**src/rtl/zetas_addr_seq.sv**
```systemverilog
// Twiddle-address sequencer for the NTT unit: walks every layer/group of a Kyber or Dilithium
// (inverse) NTT, reads the zetas ROM under credit flow control and streams results from a FIFO.
module zetas_addr_seq #(
  parameter int unsigned ADDR_WIDTH = 8,
  parameter int unsigned DATA_WIDTH = 32,
  parameter int unsigned FIFO_DEPTH = 4
) (
  input  logic                  clk_i,
  input  logic                  rstn_i,
  input  logic                  start_i,
  input  logic                  selKD_i,
  input  logic                  selNTT_i,
  output logic                  busy_o,
  output logic                  done_o,
  output logic                  rom_valid_o,
  output logic                  rom_selKD_o,
  output logic                  rom_selNTT_o,
  output logic [ADDR_WIDTH-1:0] rom_addrX_o,
  output logic [ADDR_WIDTH-1:0] rom_addrY_o,
  input  logic [DATA_WIDTH-1:0] rom_data_i,
  output logic                  zeta_valid_o,
  input  logic                  zeta_ready_i,
  output logic [DATA_WIDTH-1:0] zeta_o,
  output logic [3:0]            zeta_layer_o,
  output logic                  zeta_neg_o,
  output logic                  zeta_last_o
);

  localparam int unsigned PtrW = (FIFO_DEPTH > 1) ? $clog2(FIFO_DEPTH) : 1;
  // Wide enough to hold count + in-flight request without overflow.
  localparam int unsigned CntW = $clog2(FIFO_DEPTH + 1) + 1;
  localparam int unsigned EntW = DATA_WIDTH + 5;

  typedef enum logic [1:0] {StIdle, StRun, StDrain} state_e;

  state_e state_q, state_d;

  logic            sel_kd_q, sel_kd_d;
  logic            sel_ntt_q, sel_ntt_d;
  logic [2:0]      layer_q, layer_d;
  logic [6:0]      beat_q, beat_d;
  logic            inflight_q, inflight_d;
  logic [2:0]      tag_layer_q, tag_layer_d;
  logic            tag_neg_q, tag_neg_d;
  logic            tag_last_q, tag_last_d;
  logic [PtrW-1:0] wr_ptr_q, wr_ptr_d;
  logic [PtrW-1:0] rd_ptr_q, rd_ptr_d;
  logic [CntW-1:0] count_q, count_d;
  logic [EntW-1:0] fifo_q [FIFO_DEPTH];

  logic            push, pop, credit_ok, last_beat;
  logic [6:0]      beat_max;
  logic [2:0]      last_layer;
  logic [2:0]      shamt;
  logic [6:0]      jx, jy, gx, gy;
  logic [8:0]      pow2, kx, ky;
  logic [EntW-1:0] head;

  // ---------------------------------------------------------------------------------------------
  // Geometry: butterfly index j -> group g -> twiddle index k for the current layer and beat.
  // ---------------------------------------------------------------------------------------------
  always_comb begin
    shamt      = 3'd7 - layer_q;
    jx         = {beat_q[5:0], 1'b0};
    jy         = sel_kd_q ? {beat_q[5:0], 1'b1} : beat_q;
    gx         = jx >> shamt;
    gy         = jy >> shamt;
    pow2       = 9'd1 << layer_q;
    kx         = sel_ntt_q ? (pow2 + {2'b00, gx}) : ((pow2 << 1) - 9'd1 - {2'b00, gx});
    ky         = sel_ntt_q ? (pow2 + {2'b00, gy}) : ((pow2 << 1) - 9'd1 - {2'b00, gy});
    beat_max   = sel_kd_q ? 7'd63 : 7'd127;
    last_layer = sel_ntt_q ? (sel_kd_q ? 3'd6 : 3'd7) : 3'd0;
    last_beat  = (beat_q == beat_max) && (layer_q == last_layer);
  end

  // ---------------------------------------------------------------------------------------------
  // Credit: a request is only issued if the FIFO is guaranteed room when its data returns.
  // ---------------------------------------------------------------------------------------------
  assign zeta_valid_o = (count_q != '0);
  assign pop          = zeta_valid_o & zeta_ready_i;
  assign push         = inflight_q;
  assign credit_ok    = (count_q + CntW'(inflight_q)) < (CntW'(FIFO_DEPTH) + CntW'(pop));

  // ---------------------------------------------------------------------------------------------
  // FSM
  // ---------------------------------------------------------------------------------------------
  always_ff @(posedge clk_i or negedge rstn_i) begin
    if (!rstn_i) begin
      state_q <= StIdle;
    end else begin
      state_q <= state_d;
    end
  end

  always_comb begin
    state_d = state_q;
    unique case (state_q)
      StIdle:  if (start_i) state_d = StRun;
      StRun:   if (rom_valid_o && last_beat) state_d = StDrain;
      StDrain: if ((count_q == '0) && !inflight_q) state_d = StIdle;
      default: state_d = StIdle;
    endcase
  end

  always_comb begin
    busy_o      = (state_q != StIdle);
    rom_valid_o = (state_q == StRun) && credit_ok;
    done_o      = (state_q == StDrain) && (count_q == '0) && !inflight_q;
  end

  // ---------------------------------------------------------------------------------------------
  // Sequence counters, request tags and FIFO bookkeeping
  // ---------------------------------------------------------------------------------------------
  always_comb begin
    sel_kd_d    = sel_kd_q;
    sel_ntt_d   = sel_ntt_q;
    layer_d     = layer_q;
    beat_d      = beat_q;
    if ((state_q == StIdle) && start_i) begin
      sel_kd_d  = selKD_i;
      sel_ntt_d = selNTT_i;
      beat_d    = 7'd0;
      layer_d   = selNTT_i ? 3'd0 : (selKD_i ? 3'd6 : 3'd7);
    end else if (rom_valid_o) begin
      if (beat_q == beat_max) begin
        beat_d  = 7'd0;
        layer_d = sel_ntt_q ? (layer_q + 3'd1) : (layer_q - 3'd1);
      end else begin
        beat_d  = beat_q + 7'd1;
      end
    end

    inflight_d  = rom_valid_o;
    tag_layer_d = rom_valid_o ? layer_q : tag_layer_q;
    tag_neg_d   = rom_valid_o ? !sel_ntt_q : tag_neg_q;
    tag_last_d  = rom_valid_o ? last_beat : tag_last_q;

    wr_ptr_d    = push ? (wr_ptr_q + PtrW'(1)) : wr_ptr_q;
    rd_ptr_d    = pop ? (rd_ptr_q + PtrW'(1)) : rd_ptr_q;
    count_d     = count_q + CntW'(push) - CntW'(pop);
  end

  always_ff @(posedge clk_i or negedge rstn_i) begin
    if (!rstn_i) begin
      sel_kd_q    <= 1'b0;
      sel_ntt_q   <= 1'b0;
      layer_q     <= 3'd0;
      beat_q      <= 7'd0;
      inflight_q  <= 1'b0;
      tag_layer_q <= 3'd0;
      tag_neg_q   <= 1'b0;
      tag_last_q  <= 1'b0;
      wr_ptr_q    <= '0;
      rd_ptr_q    <= '0;
      count_q     <= '0;
    end else begin
      sel_kd_q    <= sel_kd_d;
      sel_ntt_q   <= sel_ntt_d;
      layer_q     <= layer_d;
      beat_q      <= beat_d;
      inflight_q  <= inflight_d;
      tag_layer_q <= tag_layer_d;
      tag_neg_q   <= tag_neg_d;
      tag_last_q  <= tag_last_d;
      wr_ptr_q    <= wr_ptr_d;
      rd_ptr_q    <= rd_ptr_d;
      count_q     <= count_d;
    end
  end

  // Storage needs no reset: entries are only visible while count_q covers them.
  always_ff @(posedge clk_i) begin
    if (push) begin
      fifo_q[wr_ptr_q] <= {rom_data_i, tag_layer_q, tag_neg_q, tag_last_q};
    end
  end

  // ---------------------------------------------------------------------------------------------
  // Outputs
  // ---------------------------------------------------------------------------------------------
  assign head         = fifo_q[rd_ptr_q];
  assign rom_selKD_o  = sel_kd_q;
  assign rom_selNTT_o = sel_ntt_q;
  assign rom_addrX_o  = (rom_valid_o && sel_kd_q) ? ADDR_WIDTH'(kx) : '0;
  assign rom_addrY_o  = rom_valid_o ? ADDR_WIDTH'(ky) : '0;
  assign zeta_o       = zeta_valid_o ? head[EntW-1:5] : '0;
  assign zeta_layer_o = zeta_valid_o ? {1'b0, head[4:2]} : 4'd0;
  assign zeta_neg_o   = zeta_valid_o & head[1];
  assign zeta_last_o  = zeta_valid_o & head[0];

endmodule
```
**config.mk**
```make
export PLATFORM = asap7
export DESIGN_NAME = zetas_addr_seq
export DESIGN_NICKNAME = d
export VERILOG_FILES = /design/src/rtl/zetas_addr_seq.sv
export SDC_FILE = /design/constraint.sdc
export NUM_CORES = 1
export LEC_CHECK = 0
export BUFFER_PORTS_ARGS = -buffer_cell BUFx4_ASAP7_75t_R
export CELL_PAD_IN_SITES_DETAIL_PLACEMENT = 0
export CELL_PAD_IN_SITES_GLOBAL_PLACEMENT = 1
export CORE_ASPECT_RATIO = 0.8
export CORE_MARGIN = 2.5
export CORE_UTILIZATION = 47
export CORNER = TC
export DETAILED_ROUTE_END_ITERATION = 8
export PLACE_DENSITY_LB_ADDON = 0.1
export SYNTH_ARGS = -nofsm -noshare
export SYNTH_HDL_FRONTEND = slang
export SYNTH_SLANG_ARGS = --single-unit
```
**constraint.sdc**
```tcl
# times in ps, capacitances in fF
create_clock -name clk_i -period 420 [get_ports clk_i]
set_input_delay 42 -clock clk_i [delete_from_list [all_inputs] [get_ports clk_i]]
set_output_delay 42 -clock clk_i [all_outputs]
set_load 1 [all_outputs]
```
After elaboration in Yosys (flattened, before gate mapping)
Memories as Yosys holds them, arrays and structs flattened.
Index checks and enable logic that the tools add are counted.
{"block": "word_totals", "ff_bits": 28, "latch_bits": 0, "mem_bits_rw": 148, "rom_bits": 0, "input_bits": 38, "out_inout_bits": 60, "word_cells": 84, "memories": 1}
{"block": "classes", "n_addsub": 14, "multipliers": 0, "div_mod_pow": 0, "order_cmp": 1, "eq_ne": 7, "n_shift": 3, "muxes": 25, "bitwise_logic": 3, "reduce_logical": 18}
{"name": "fifo_q", "words": 4, "word_bits": 37, "read_ports": 1, "rd_clocked_by_memory_dff": 0, "write_ports": 1, "line_no": "49", "source": "logic [EntW-1:0] fifo_q [FIFO_DEPTH];"}
{"op": "$mux W7", "count": 5}
{"op": "$mux W32", "count": 1}
{"op": "$mux W8", "count": 4}
{"op": "$mux W3", "count": 7}
{"op": "$add A8 B7 Y8", "count": 2}
{"op": "$sub A8 B7 Y8", "count": 2}
{"op": "$shr A7 B3 Y7", "count": 2}
{"op": "$logic_and A1 B1 Y1", "count": 8}
{"op": "$shl A1 B3 Y8 const A", "count": 1}
{"op": "$sub A8 B1 Y8 const B", "count": 1}
{"op": "$add A7 B1 Y7 const B", "count": 1}
{"op": "$eq A7 B7 Y1", "count": 1}
{"op": "$mux W2", "count": 3}
{"op": "$ne A2 B2 Y1 const B", "count": 3}
{"op": "$pmux W2 S3", "count": 1}
{"op": "$reduce_bool A2 Y1", "count": 3}
{"op": "$add A2 B1 Y2 const B", "count": 2}
{"op": "$add A3 B1 Y4 const A", "count": 1}
{"op": "$add A4 B1 Y4", "count": 1}
{"op": "$logic_not A4 Y1", "count": 1}
{"op": "$lt A4 B4 Y1", "count": 1}
{"op": "$mux W1", "count": 4}
{"op": "$reduce_bool A4 Y1", "count": 1}
{"op": "$sub A4 B1 Y4", "count": 1}
{"op": "other kinds (11)", "count": 14}

Logic depth before layout (Yosys ltp)
Gate-level depths: netlist of run 1.
{"block": "logic_depth", "word_depth": 8, "mapped_depth": 10, "ltp_nobuf": 7}

Least setup slack after synthesis of run 1
Ideal clock, no wire load.
{"block": "synth_path", "path_type": "reg2out", "startpoint": "register count_q[2]", "endpoint": "output rom_addrX_o[0]", "arrival_time_ps": 278.9, "t_required_ps": 378.0, "setup_slack_ps": 99.1, "stages_incl_launch_ff": 9, "n_path_buf": 1, "path_cell_list": "DFFASRHQNx1 OR4x1 XNOR2x1 NAND2x1 OR2x2 BUFx12f INVx8 AND2x4 OA211x2"}
{"block": "synth_via", "elab_chain_cells": 7, "elab_cells_between_ends": 8, "classes_between": "add/sub (2); order compare (1); mux (1); bitwise (1); reduce/logical (3)"}
{"element": "start, declared", "line_no": "48", "source": "logic [CntW-1:0] count_q, count_d;"}
{"element": "start signal, assigned", "line_no": "167", "source": "count_q <= count_d;"}
{"element": "$reduce_bool A4 Y1", "line_no": "79", "source": "assign zeta_valid_o = (count_q != '0);"}
{"element": "$and A1 B1 Y1", "line_no": "80", "source": "assign pop = zeta_valid_o & zeta_ready_i;"}
{"element": "$add A3 B1 Y4", "line_no": "82", "source": "assign credit_ok = (count_q + CntW'(inflight_q)) < (CntW'(FIFO_DEPTH) + CntW'(pop));"}
{"element": "$lt A4 B4 Y1 (*)", "line_no": "82"}
{"element": "$logic_and A1 B1 Y1 (*)", "line_no": "107", "source": "rom_valid_o = (state_q == StRun) && credit_ok;"}
{"element": "$logic_and A1 B1 Y1 (*)", "line_no": "184", "source": "assign rom_addrX_o = (rom_valid_o && sel_kd_q) ? ADDR_WIDTH'(kx) : '0;"}
{"element": "$mux W8 (*)", "line_no": "184"}
{"element": "end, declared", "line_no": "18", "source": "output logic [ADDR_WIDTH-1:0] rom_addrX_o,"}
Every way passes the cells marked *; elsewhere a longest branch is shown, timed or not.

Worst setup path in the final report of run 1
{"block": "layout_path", "startpoint": "register count_q[0]", "endpoint": "output rom_addrX_o[5]"}
Same word-level chain as after synthesis.

==> metrics.md, run 1 <==
| Metric | Value |
|---|---|
| Status | `complete, no violations` |
| Clock power share | `0.144` |
| CP Max Fanout | `4` |
| Max-slew violation count | `0` |
| Internal power | `0.00229 W` |
| Max Cap Viol | `0` |
| Ports | `98` |
| Largest net degree at the start of global routing | `94` |
| Final Instance Area | `159 um2` |
| Root Driver | `BUFx4` |
| Least-Margin Pin Slew | `184 ps` |
| TNS Setup | `0 ps` |
| VDD IR max | `approximately 5.4 mV` |
| Worst hold endpoint | `fifo_q[2][6]` |
| Multi-input logic area | `just under 70 um2` |
| Starting Density | `0.479` |
| Async SR Flop Fraction | `0.159` |
| Final core utilization | `0.570` |
| Worst Hold Class | `in2reg` |
| Die Area | `479 um2` |
| Layout cell share with drive strength beyond 1 | `0.433` |
| Kind of critical path | `reg2out` |
| First-pass GRT wire length | `about 4500 um` |
| Overall routed net length | `2890 um` |
| # nets final | `1294` |
| Net Sw Frac | `0.338` |
| Final cell count without fillers | `1378` |
| Req. time, crit path | `378 ps` |
| Vias per cell | `between 6 and 7` |
| Vias in the first global route | `8396` |
| RD Place Congestion | `0.548` |
| R2r startpoint | `count_q[0]` |
| Final min period | `416 ps` |
| Hold slack | `~5.5 ps` |
| Area grow syn2layout | `18.9%` |
| CORE AREA | `279 um2` |
| DIE WIDTH | `23.9 um` |
| Synth Warn # | `1` |
| Highest Clock Rate | `2400 MHz` |
| WL per Instance | `approximately 2.1 um` |
| Sequential fraction of the synthesis area | `0.402` |
| Reg2reg setup slack | `86 ps` |
| Cell taking the most area after synthesis | `DFFHQNx1` |
| Net Switching | `0.00117 W` |
| Worst Reg-to-Reg Cells | `10` |
| Vias | `9581` |
| Inserted Clock Buffers | `17` |
| 1st-iter DRT viols | `212` |
| TritonCTS clock tree | `done` |
| Sequential Power Share | `0.308` |
| Startpoint types | `register` |
| PwrDens | `21700 mW/mm2` |
| CP Capture Type | `output pin` |
| Fin crit share | `0.990` |
| Post-DP Area | `144 um2` |
| Final-report hold violation count | `0` |
| Fill cell count | `roughly 1600` |
| CP arrival | `374 ps` |
| Most numerous cell in the Yosys netlist | `DFFHQNx1` |
| Combinational cell fraction of total power | `0.548` |
| CP Launch Point | `count_q[0]` |
| H-tree lvl count | `4` |
| Router iterations before antenna repair | `4` |
| Hold path depth | `3` |
| Routed Antenna Nets | `0` |
| Yosys top cell area share | `0.323` |
| RR Endpoint | `count_q[1]` |
| Ant diodes | `0` |
| Slew Limit Headroom | `0.424` |
| Deepest clock path buffer count | `2` |
| Rows | `55` |
| Clock transition at path regs | `around 19 ps` |
| Clock Latency Late Sink | `87 ps` |
| RSZ-0062 raised after global routing | `true` |
| Dpl cells | `1247` |
| Sink Count | `between 150 and 200` |
| Ys flop type | `DFFHQNx1` |
| Mean Syn Cell Area | `around 0.12 um2` |
| Mapped Cells | `roughly 1100` |
| GRT overflow | `0` |
| GRT Total Usage | `0.0725` |
| Flops & latches, synth | `176` |
| Die Span Y | `20.1 um` |
| Final setup viols | `0` |
| Leakage power | `140 nW` |
| Syn Std Cell Area | `134 um2` |
| Seq. cell area | `around 54 um2` |
| HPWL after DPL | `1800 um` |
| Min-delay src | `rom_data_i[1]` |
| # DRC | `0` |
| Port Buffers | `96` |
| Post-synth top cells | `DFFHQNx1 (148), AO21x1 (146), NAND2x1 (117), INVx1 (111), OA211x2 (96)` |
| Skew final | `6.52 ps` |
| Top post-synthesis cells by area | `DFFHQNx1 (32%), AO21x1 (9.5%), OA211x2 (8.4%), DFFASRHQNx1 (7.9%), NAND2x1 (7.7%)` |
| Yosys cell types | `41` |
worst max-delay path by stage:
stage / to / slack (ps) / cells past startpoint
floorplan: rom_addrX_o[0] / 99 / 8
global placement: rom_addrX_o[0] / 54 / 8
detailed placement: rom_addrX_o[0] / 53 / 8
CTS: rom_addrY_o[1] / -2 / 8
global route: rom_addrX_o[5] / -12 / 9
finish: rom_addrX_o[5] / 4 / 8
registers in the layout (all words and copies together), names as in the netlist:
name,count
beat_q,7
count_q,4
fifo_q,148
inflight_q,1
layer_q,3
rd_ptr_q,2
rom_selKD_o,1
rom_selNTT_o,1
state_q,2
tag_last_q,1
tag_layer_q,3
tag_neg_q,1
wr_ptr_q,2
logic make-up (layout without fill, tap and decap cells):
group | Yosys count | after routing | synth area share
other | 2 | 29 | 0.000654
adder cells (fa/ha/maj) | 1 | 1 | 0.00153
buffers and inverters | 202 | 369 | 0.0905
XOR/XNOR | 20 | 20 | 0.0242
AND/OR/NAND/NOR | 328 | 328 | 0.217
AO/OA/AOI/OAI | 345 | 345 | 0.264
flip-flops | 176 | 176 | 0.402
critical path, stage by stage (launching register included):
cell	delay, ps
DFFASRHQNx1	73
BUFx3	29
OR3x1	28
OA222x2	33
OR2x6	31
BUFx6f	20
OR4x1	40
INVx1	13
BUFx4f	18
power by group through the flow:
stage,clock network [W],logic (W),registers [W]
final,0.000498,0.00189,0.00107
after global routing,0.000520,0.00200,0.00108
after CTS,0.000503,0.00188,0.00107
after detailed placement,0,0.00179,0.00109
after global placement,0,0.00180,0.00109
after floorplan,0,0.00148,0.00106
cell type report:
type	instances	area share
clock buffer	24	0.0361
sequential	176	0.338
timing repair buffer	224	0.133
tap	110	0.0202
multi-input combinational	694	0.429
tie	29	0.00798
inverter	113	0.0321
clock inverter	8	0.00422
stage by stage:
step	worst slack [ps]	total power [W]
finish	4.09	0.00346
global route	-12.1	0.00360
CTS	-1.76	0.00345
detailed placement	53.4	0.00289
global placement	54.3	0.00289
floorplan	99.1	0.00254
cells in the final DEF, fill, tap and decap left out, types with 38 or more instances in the layout:
cell / synthesis / layout
DFFHQNx1: 148 / 148
NAND2x1: 117 / 114
BUFx3: 2 / 38
BUFx4: 0 / 84
AO21x1: 146 / 145
OA21x2: 73 / 73
INVx1: 111 / 108
BUFx2: 83 / 79
AND2x2: 80 / 79
OA211x2: 96 / 96
NOR2x1: 74 / 74
layer usage:
layer,routed length [um],vias up,global-route usage
M1,-,3876,-
M2,1300,5175,0.189
M5,71,0,0.0140
M3,1270,457,0.127
M7,0,-,0
M4,253,73,0.0261
M6,0,0,0
what timing repair did:
action | in CTS | in global routing
setup buffers | 17 | 3
endpoints found under the hold margin | 142 | 40
pin swaps | 8 | 20
hold buffers | 59 | 18
gates resized for setup | 18 | 27
cloned | 1 | 1
setup endpoints to repair | 45 | 44
No activity file was read; power rests on OpenSTA's default activity.
==> run 2: changes to the inputs <==
--- a/config.mk
+++ b/config.mk
@@ -7,13 +7,14 @@
 export LEC_CHECK = 0
 export BUFFER_PORTS_ARGS = -buffer_cell BUFx4_ASAP7_75t_R
 export CELL_PAD_IN_SITES_DETAIL_PLACEMENT = 0
-export CELL_PAD_IN_SITES_GLOBAL_PLACEMENT = 1
+export CELL_PAD_IN_SITES_GLOBAL_PLACEMENT = 2
 export CORE_ASPECT_RATIO = 0.8
 export CORE_MARGIN = 2.5
-export CORE_UTILIZATION = 47
+export CORE_UTILIZATION = 39
 export CORNER = TC
 export DETAILED_ROUTE_END_ITERATION = 8
 export PLACE_DENSITY_LB_ADDON = 0.1
+export SETUP_SLACK_MARGIN = 15.0
 export SYNTH_ARGS = -nofsm -noshare
 export SYNTH_HDL_FRONTEND = slang
 export SYNTH_SLANG_ARGS = --single-unit
==> run 2 against run 1 <==
Effect of this change: routed wire length increased by 6.9%; core utilization decreased by 9.2 points; die area increased by 16%; hold slack improved by 2.2 ps; global-route usage decreased by 0.59 points; via count decreased by 0.46%; final area increased by 0.40%; clock power decreased by 15%; clock skew decreased by 0.88 ps; total power decreased by 1.2%; sequential power about the same; clock-buffer cell count decreased by 2.
==> metrics.md, run 2 (synthesis gave the netlist of run 1 again) <==
| Metric | Value |
|---|---|
| GRT overflow | `0 (unchanged)` |
| Vias per cell | `6.82 (was 6.95)` |
| Final setup viols | `0 (unchanged)` |
| Slew Limit Headroom | `0.422 (was 0.424)` |
| First-pass GRT wire length | `4720 um (was 4520 um)` |
| Overall routed net length | `3090 um (was 2890 um)` |
| Biggest regs | `fifo_q: 148 flops, beat_q: 7 flops, count_q: 4 flops (unchanged)` |
| VDD IR max | `6.04 mV (was 5.37 mV)` |
| RSZ-0062 raised after global routing | `true (unchanged)` |
| R2r startpoint | `count_q[0] (unchanged)` |
| Layout cell share with drive strength beyond 1 | `0.437 (was 0.433)` |
| Deepest clock path buffer count | `2 (unchanged)` |
| Max Cap Viol | `0 (unchanged)` |
| Skew final | `5.64 ps (was 6.52 ps)` |
| WL per Instance | `2.21 um (was 2.10 um)` |
| Top reg by flops | `fifo_q (unchanged)` |
| CP max-delay cell | `DFFASRHQNx1 (unchanged)` |
| Sink Count | `176 (unchanged)` |
| DIE WIDTH | `25.7 um (was 23.9 um)` |
| Most common cell after layout, fill and taps aside | `DFFHQNx1 (unchanged)` |
| H-tree lvl count | `4 (unchanged)` |
| Final-report hold violation count | `0 (unchanged)` |
| Worst Reg-to-Reg Cells | `10 (unchanged)` |
| CP arrival | `374 ps (about the same)` |
| Worst Setup EP | `rom_addrX_o[5] (unchanged)` |
| CORE AREA | `334 um2 (was 279 um2)` |
| Highest Clock Rate | `2400 MHz (about the same)` |
| Most frequent cells in the layout | `DFFHQNx1 (148), AO21x1 (144), NAND2x1 (116) (was DFFHQNx1 (148), AO21x1 (145), NAND2x1 (114))` |
| Kind of critical path | `reg2out (unchanged)` |
| Hold slack | `7.78 ps (was 5.54 ps)` |
| CP Launch Point | `count_q[1] (was count_q[0])` |
| HPWL after DPL | `1950 um (was 1800 um)` |
| Final min period | `416 ps (about the same)` |
| Rows | `60 (was 55)` |
| Multi-input logic area | `68.2 um2 (unchanged)` |
| Inserted Clock Buffers | `17 (unchanged)` |
| Startpoint types | `register (unchanged)` |
| Status | `complete, no violations (unchanged)` |
| Max reg flops | `148 (unchanged)` |
| Starting Density | `0.400 (was 0.479)` |
| Vias in the first global route | `8601 (was 8396)` |
| Largest net degree at the start of global routing | `75 (was 94)` |
| Power Total | `0.00342 W (was 0.00346 W)` |
| Reg2reg setup slack | `86 ps (about the same)` |
| PwrDens | `21400 mW/mm2 (was 21700 mW/mm2)` |
| Crit-path cells | `BUFx3 > AND3x1 > NOR2x1 > OA222x2 > OR2x6 > BUFx6f > OR4x1 > INVx1 > BUFx4f (was BUFx3 > OR3x1 > OA222x2 > OR2x6 > BUFx6f > OR4x1 > INVx1 > BUFx4f)` |
| Critical path's largest stage delay | `68 ps (was 73 ps)` |
| Final Instance Area | `160 um2 (was 159 um2)` |
| Port Buffers | `96 (unchanged)` |
| Area grow syn2layout | `19.4% (was 18.9%)` |
| Seq. cell area | `53.8 um2 (unchanged)` |
| Die Span Y | `21.6 um (was 20.1 um)` |
| RD Place Congestion | `0.530 (was 0.548)` |
| Leakage power | `141 nW (was 140 nW)` |
| Die Area | `554 um2 (was 479 um2)` |
| Clock transition at path regs | `18 ps (was 19 ps)` |
| Max-slew violation count | `0 (unchanged)` |
| Fill cell count | `1838 (was 1556)` |
| # nets final | `1304 (was 1294)` |
| CP Capture Type | `output pin (unchanged)` |
| 1st-iter DRT viols | `165 (was 212)` |
| Least-Margin Pin Slew | `185 ps (was 184 ps)` |
| Router iterations before antenna repair | `4 (unchanged)` |
| Ports | `98 (unchanged)` |
| GRT Total Usage | `0.0666 (was 0.0725)` |
| Final core utilization | `0.478 (was 0.570)` |
| Routed Antenna Nets | `0 (unchanged)` |
| Clock Latency Late Sink | `86 ps (was 87 ps)` |
| Worst Hold Class | `in2async (was in2reg)` |
| Ant diodes | `0 (unchanged)` |
| TritonCTS clock tree | `done (unchanged)` |
| Vias | `9537 (was 9581)` |
| Root Driver | `BUFx4 (unchanged)` |
| # DRC | `0 (unchanged)` |
| CP Max Fanout | `4 (unchanged)` |
| RR Endpoint | `count_q[1] (unchanged)` |
| Post-DP Area | `145 um2 (was 144 um2)` |
| Fin crit share | `0.990 (about the same)` |
| Req. time, crit path | `378 ps (about the same)` |
-- run 2: cell types whose count changed in the layout (fill, tap and decap cells not counted), sizes merged --
cell	change
BUF	+7
CKINVDC	+1
INV	+2
-- run 2: power by group --
group	switching (W)	internal, W
logic	0.000837	0.00109
registers	0.000149	0.000915
clock network	0.000197	0.000228
total	0.00118	0.00224
-- run 2: through the flow --
step / setup WS (ps) / setup TNS (ps) / cells
after CTS: 0.0193 / 0 / 1377
after global placement: 48.2 / 0 / 1262
after detailed placement: 45.9 / 0 / 1262
after global routing: -12.8 / -115 / 1398
after floorplan: 99.1 / 0 / 1101
final: 4.07 / 0 / 1398
-- run 2: final cells by class --
type,instances,area share
clock buffer,22,0.0276
clock inverter,10,0.00676
inverter,113,0.0323
multi-input combinational,694,0.427
sequential,176,0.337
tap,120,0.0219
tie,29,0.00794
timing repair buffer,233,0.139
timing repair inverter,1,0.000548
-- run 2: critical path, delay by kind of cell, from the launching register on --
family / cells / cell delay (ps)
AO/OA/AOI/OAI: 1 / 35
buffers and inverters: 4 / 77
flip-flops: 1 / 68
AND/OR/NAND/NOR: 4 / 105
-- run 2: worst min-delay path by stage --
stage | startpoint | depth (start not counted) | endpoint
2_1_floorplan | rstn_i | 0 | beat_q[0]
3_3_place_gp | rstn_i | 1 | count_q[3]
3_5_place_dp | rstn_i | 1 | count_q[3]
4_1_cts | selNTT_i | 4 | layer_q[2]
5_1_grt | rstn_i | 3 | count_q[3]
6_report | rstn_i | 3 | count_q[3]
-- run 2: routing by layer --
metal / routed length [um] / track usage
M5: 91 / 0.0159
M7: 0 / 0
M6: 0 / 0
M4: 183 / 0.0203
M2: 1450 / 0.166
M3: 1360 / 0.123
-- run 2: timing repair --
item | CTS | global route
cloned | 5 | 0
endpoints found under the hold margin | 158 | 39
setup endpoints to repair | 54 | 54
pin swaps | 15 | 10
gates resized for setup | 51 | 11
setup buffers | 16 | 6
hold buffers | 62 | 15
==> run 3: changes to the inputs <==
--- a/config.mk
+++ b/config.mk
@@ -10,7 +10,7 @@
 export CELL_PAD_IN_SITES_GLOBAL_PLACEMENT = 2
 export CORE_ASPECT_RATIO = 0.8
 export CORE_MARGIN = 2.5
-export CORE_UTILIZATION = 39
+export CORE_UTILIZATION = 36
 export CORNER = TC
 export DETAILED_ROUTE_END_ITERATION = 8
 export PLACE_DENSITY_LB_ADDON = 0.1
==> run 3 against run 2 <==
Effect of this change: the run now ends with setup timing unresolved; sequential power barely moved; global-route usage fell by 0.36 points; die area rose by 6.5%; routed wire length rose by 0.16%; non-clock buffer count fell by 52; cell count fell by 3.3%; core utilization fell by 4.3 points.
==> metrics.md, run 3 (synthesis gave the netlist of run 1 again) <==
| Metric | Value |
|---|---|
| Critical path's largest stage delay | `71 ps (was 68 ps)` |
| Vias in the first global route | `8294 (was 8601)` |
| Max reg flops | `148 (unchanged)` |
| Worst Setup EP | `zeta_o[11] (was rom_addrX_o[5])` |
| RR Endpoint | `state_q[1] (was count_q[1])` |
| CP max-delay cell | `DFFASRHQNx1 (unchanged)` |
| Final Instance Area | `159 um2 (was 160 um2)` |
| VDD IR max | `9.04 mV (was 6.04 mV)` |
| Slack of the critical path | `-4.37 ps (was 4.07 ps)` |
| RSZ-0062 raised after global routing | `true (unchanged)` |
| R2r startpoint | `beat_q[2] (was count_q[0])` |
| Failing checks | `setup timing` |
| RD Place Congestion | `0.528 (was 0.530)` |
| Sink Count | `176 (unchanged)` |
| Crit-path cells | `BUFx24 > OA211x2 > OA21x2 > BUFx4 (was BUFx3 > AND3x1 > NOR2x1 > OA222x2 > OR2x6 > BUFx6f > OR4x1 > INVx1 > BUFx4f)` |
| Most common cell after layout, fill and taps aside | `DFFHQNx1 (unchanged)` |
| M3 Wirelength | `1350 um (was 1360 um)` |
| First-pass GRT wire length | `4740 um (was 4720 um)` |
| Req. time, crit path | `378 ps (about the same)` |
| Most frequent cells in the layout | `DFFHQNx1 (148), AO21x1 (145), INVx1 (110) (was DFFHQNx1 (148), AO21x1 (144), NAND2x1 (116))` |
| Largest net degree at the start of global routing | `120 (was 75)` |
| Final setup viols | `3 (was 0)` |
| Post-DP Area | `144 um2 (was 145 um2)` |
| Deepest clock path buffer count | `2 (unchanged)` |
| CORE AREA | `366 um2 (was 334 um2)` |
| # nets final | `1252 (was 1304)` |
| M4 wire length | `210 um (was 183 um)` |
| Highest Clock Rate | `2360 MHz (was 2400 MHz)` |
| Hold path depth | `3` |
| Pre-CTS setup slack | `43.6 ps (was 45.9 ps)` |
| Wl on M2 | `1450 um (about the same)` |
| Max Cap Viol | `0 (unchanged)` |
| Overall routed net length | `3090 um (about the same)` |
| Status | `complete, but fails checks (was complete, no violations)` |
| CP arrival | `382 ps (was 374 ps)` |
| Ports | `98 (unchanged)` |
| Clock transition at path regs | `13 ps (was 18 ps)` |
| Power Total | `0.00359 W (was 0.00342 W)` |
| DIE WIDTH | `26.6 um (was 25.7 um)` |
| TritonCTS clock tree | `done (unchanged)` |
| CP Depth | `4 (was 9)` |
| Kind of critical path | `reg2out (unchanged)` |
| Die Area | `591 um2 (was 554 um2)` |
| CP Buf/Inv Count | `2 (was 4)` |
| Router iterations before antenna repair | `4 (unchanged)` |
| Least-Margin Pin Slew | `236 ps (was 185 ps)` |
| CP Max Fanout | `119 (was 4)` |
| Area grow syn2layout | `18.8% (was 19.4%)` |
| Ant diodes | `0 (unchanged)` |
| GRT Total Usage | `0.0630 (was 0.0666)` |
| Reg2reg setup slack | `93 ps (was 86 ps)` |
| Vias | `9318 (was 9537)` |
| Rows | `63 (was 60)` |
| Layout cell share with drive strength beyond 1 | `0.423 (was 0.437)` |
| Worst Hold Class | `in2reg (was in2async)` |
| H-tree lvl count | `4 (unchanged)` |
| Max-slew violation count | `0 (unchanged)` |
| Biggest regs | `fifo_q: 148 flops, beat_q: 7 flops, count_q: 4 flops (unchanged)` |
| Top reg by flops | `fifo_q (unchanged)` |
| GRT overflow | `0 (unchanged)` |
| # DRC | `0 (unchanged)` |
| Worst Reg-to-Reg Cells | `6 (was 10)` |
| Fill cell count | `1916 (was 1838)` |
| 1st-iter DRT viols | `176 (was 165)` |
| Routed Antenna Nets | `0 (unchanged)` |
| Root Driver | `BUFx8 (was BUFx4)` |
| Startpoint types | `register (unchanged)` |
| Die Span Y | `22.2 um (was 21.6 um)` |
| Vias per cell | `6.89 (was 6.82)` |
| Leakage power | `141 nW (about the same)` |
| WL per Instance | `2.29 um (was 2.21 um)` |
| CP Launch Point | `rd_ptr_q[0] (was count_q[1])` |
| Clock Latency Late Sink | `80 ps (was 86 ps)` |
| Final core utilization | `0.435 (was 0.478)` |
| Final-report hold violation count | `0 (unchanged)` |
| CP Capture Type | `output pin (unchanged)` |
| Slew Limit Headroom | `0.263 (was 0.422)` |
| Port Buffers | `96 (unchanged)` |
| Skew final | `7.63 ps (was 5.64 ps)` |
| Starting Density | `0.366 (was 0.400)` |
| Inserted Clock Buffers | `17 (unchanged)` |
| HPWL after DPL | `1940 um (was 1950 um)` |
| Crit-path leading delay family | `compound AO/OA/AOI/OAI gates (was simple AND/OR/NAND/NOR gates)` |
| PwrDens | `22600 mW/mm2 (was 21400 mW/mm2)` |
| Fin crit share | `1.01 (was 0.990)` |
| Final min period | `424 ps (was 416 ps)` |
==> run 3: layout make-up <==
cell class | count | area (um2) | share of cell area
multi-input cells | 694 | 69.0 | 0.434
flip-flops and latches | 176 | 53.8 | 0.338
repair buffers | 181 | 18.3 | 0.115
clock buffers | 28 | 7.36 | 0.0463
inverters | 113 | 5.09 | 0.0320
well taps | 126 | 3.67 | 0.0231
tie cells | 29 | 1.27 | 0.00798
clock inverters | 4 | 0.350 | 0.00220
repair inverters | 1 | 0.0875 | 0.000550
==> run 3: stage by stage <==
| stage | std cells | TNS [ps] | hold slack, ps |
|---|---|---|---|
| final | 1352 | -10.5 | 9.32 |
| after detailed placement | 1261 | 0 | 58.7 |
| after global routing | 1352 | -136 | 4.54 |
| after global placement | 1261 | 0 | 59.5 |
| after floorplan | 1101 | 0 | 20.8 |
| after CTS | 1352 | 0 | 5.95 |
==> run 3: worst min-delay path: stages <==
cell	delay, ps
BUFx2	15
BUFx4	26
AO21x1	21
==> run 3: timing repair <==
action / 4_1_cts / 5_1_grt
hold endpoints to repair: 128 / 0
endpoints found under the setup margin: 47 / 36
hold buffers: 37 / 0
pin swaps: 18 / 31
resized for setup: 39 / 29
setup buffers: 20 / 0
cloned: 2 / 0
==> run 3: routing by layer <==
| metal | share of wire | global-route usage | vias up |
|---|---|---|---|
| M1 | - | - | 3791 |
| M2 | 0.47 | 0.162 | 5099 |
| M3 | 0.44 | 0.110 | 356 |
| M4 | 0.068 | 0.0222 | 72 |
| M5 | 0.026 | 0.0147 | 0 |
| M6 | 0 | 0 | 0 |
| M7 | 0 | 0 | - |
==> run 3: report_power, final <==
part / switching (W) / leakage (nW) / internal, W / total [W]
clock network: 0.000210 / 11.8 / 0.000370 / 0.000580
logic: 0.000837 / 90.7 / 0.00109 / 0.00193
registers: 0.000162 / 38.6 / 0.000919 / 0.00108
==> run 3: how the worst min path moves through the flow <==
stage	from	end	slack [ps]
6_report	rom_data_i[28]	fifo_q[3][33]	9
5_1_grt	rom_data_i[28]	fifo_q[2][33]	5
4_1_cts	rom_data_i[23]	fifo_q[0][28]	6
3_5_place_dp	rstn_i	count_q[2]	59
3_3_place_gp	rstn_i	count_q[3]	60
2_1_floorplan	rstn_i	beat_q[0]	21
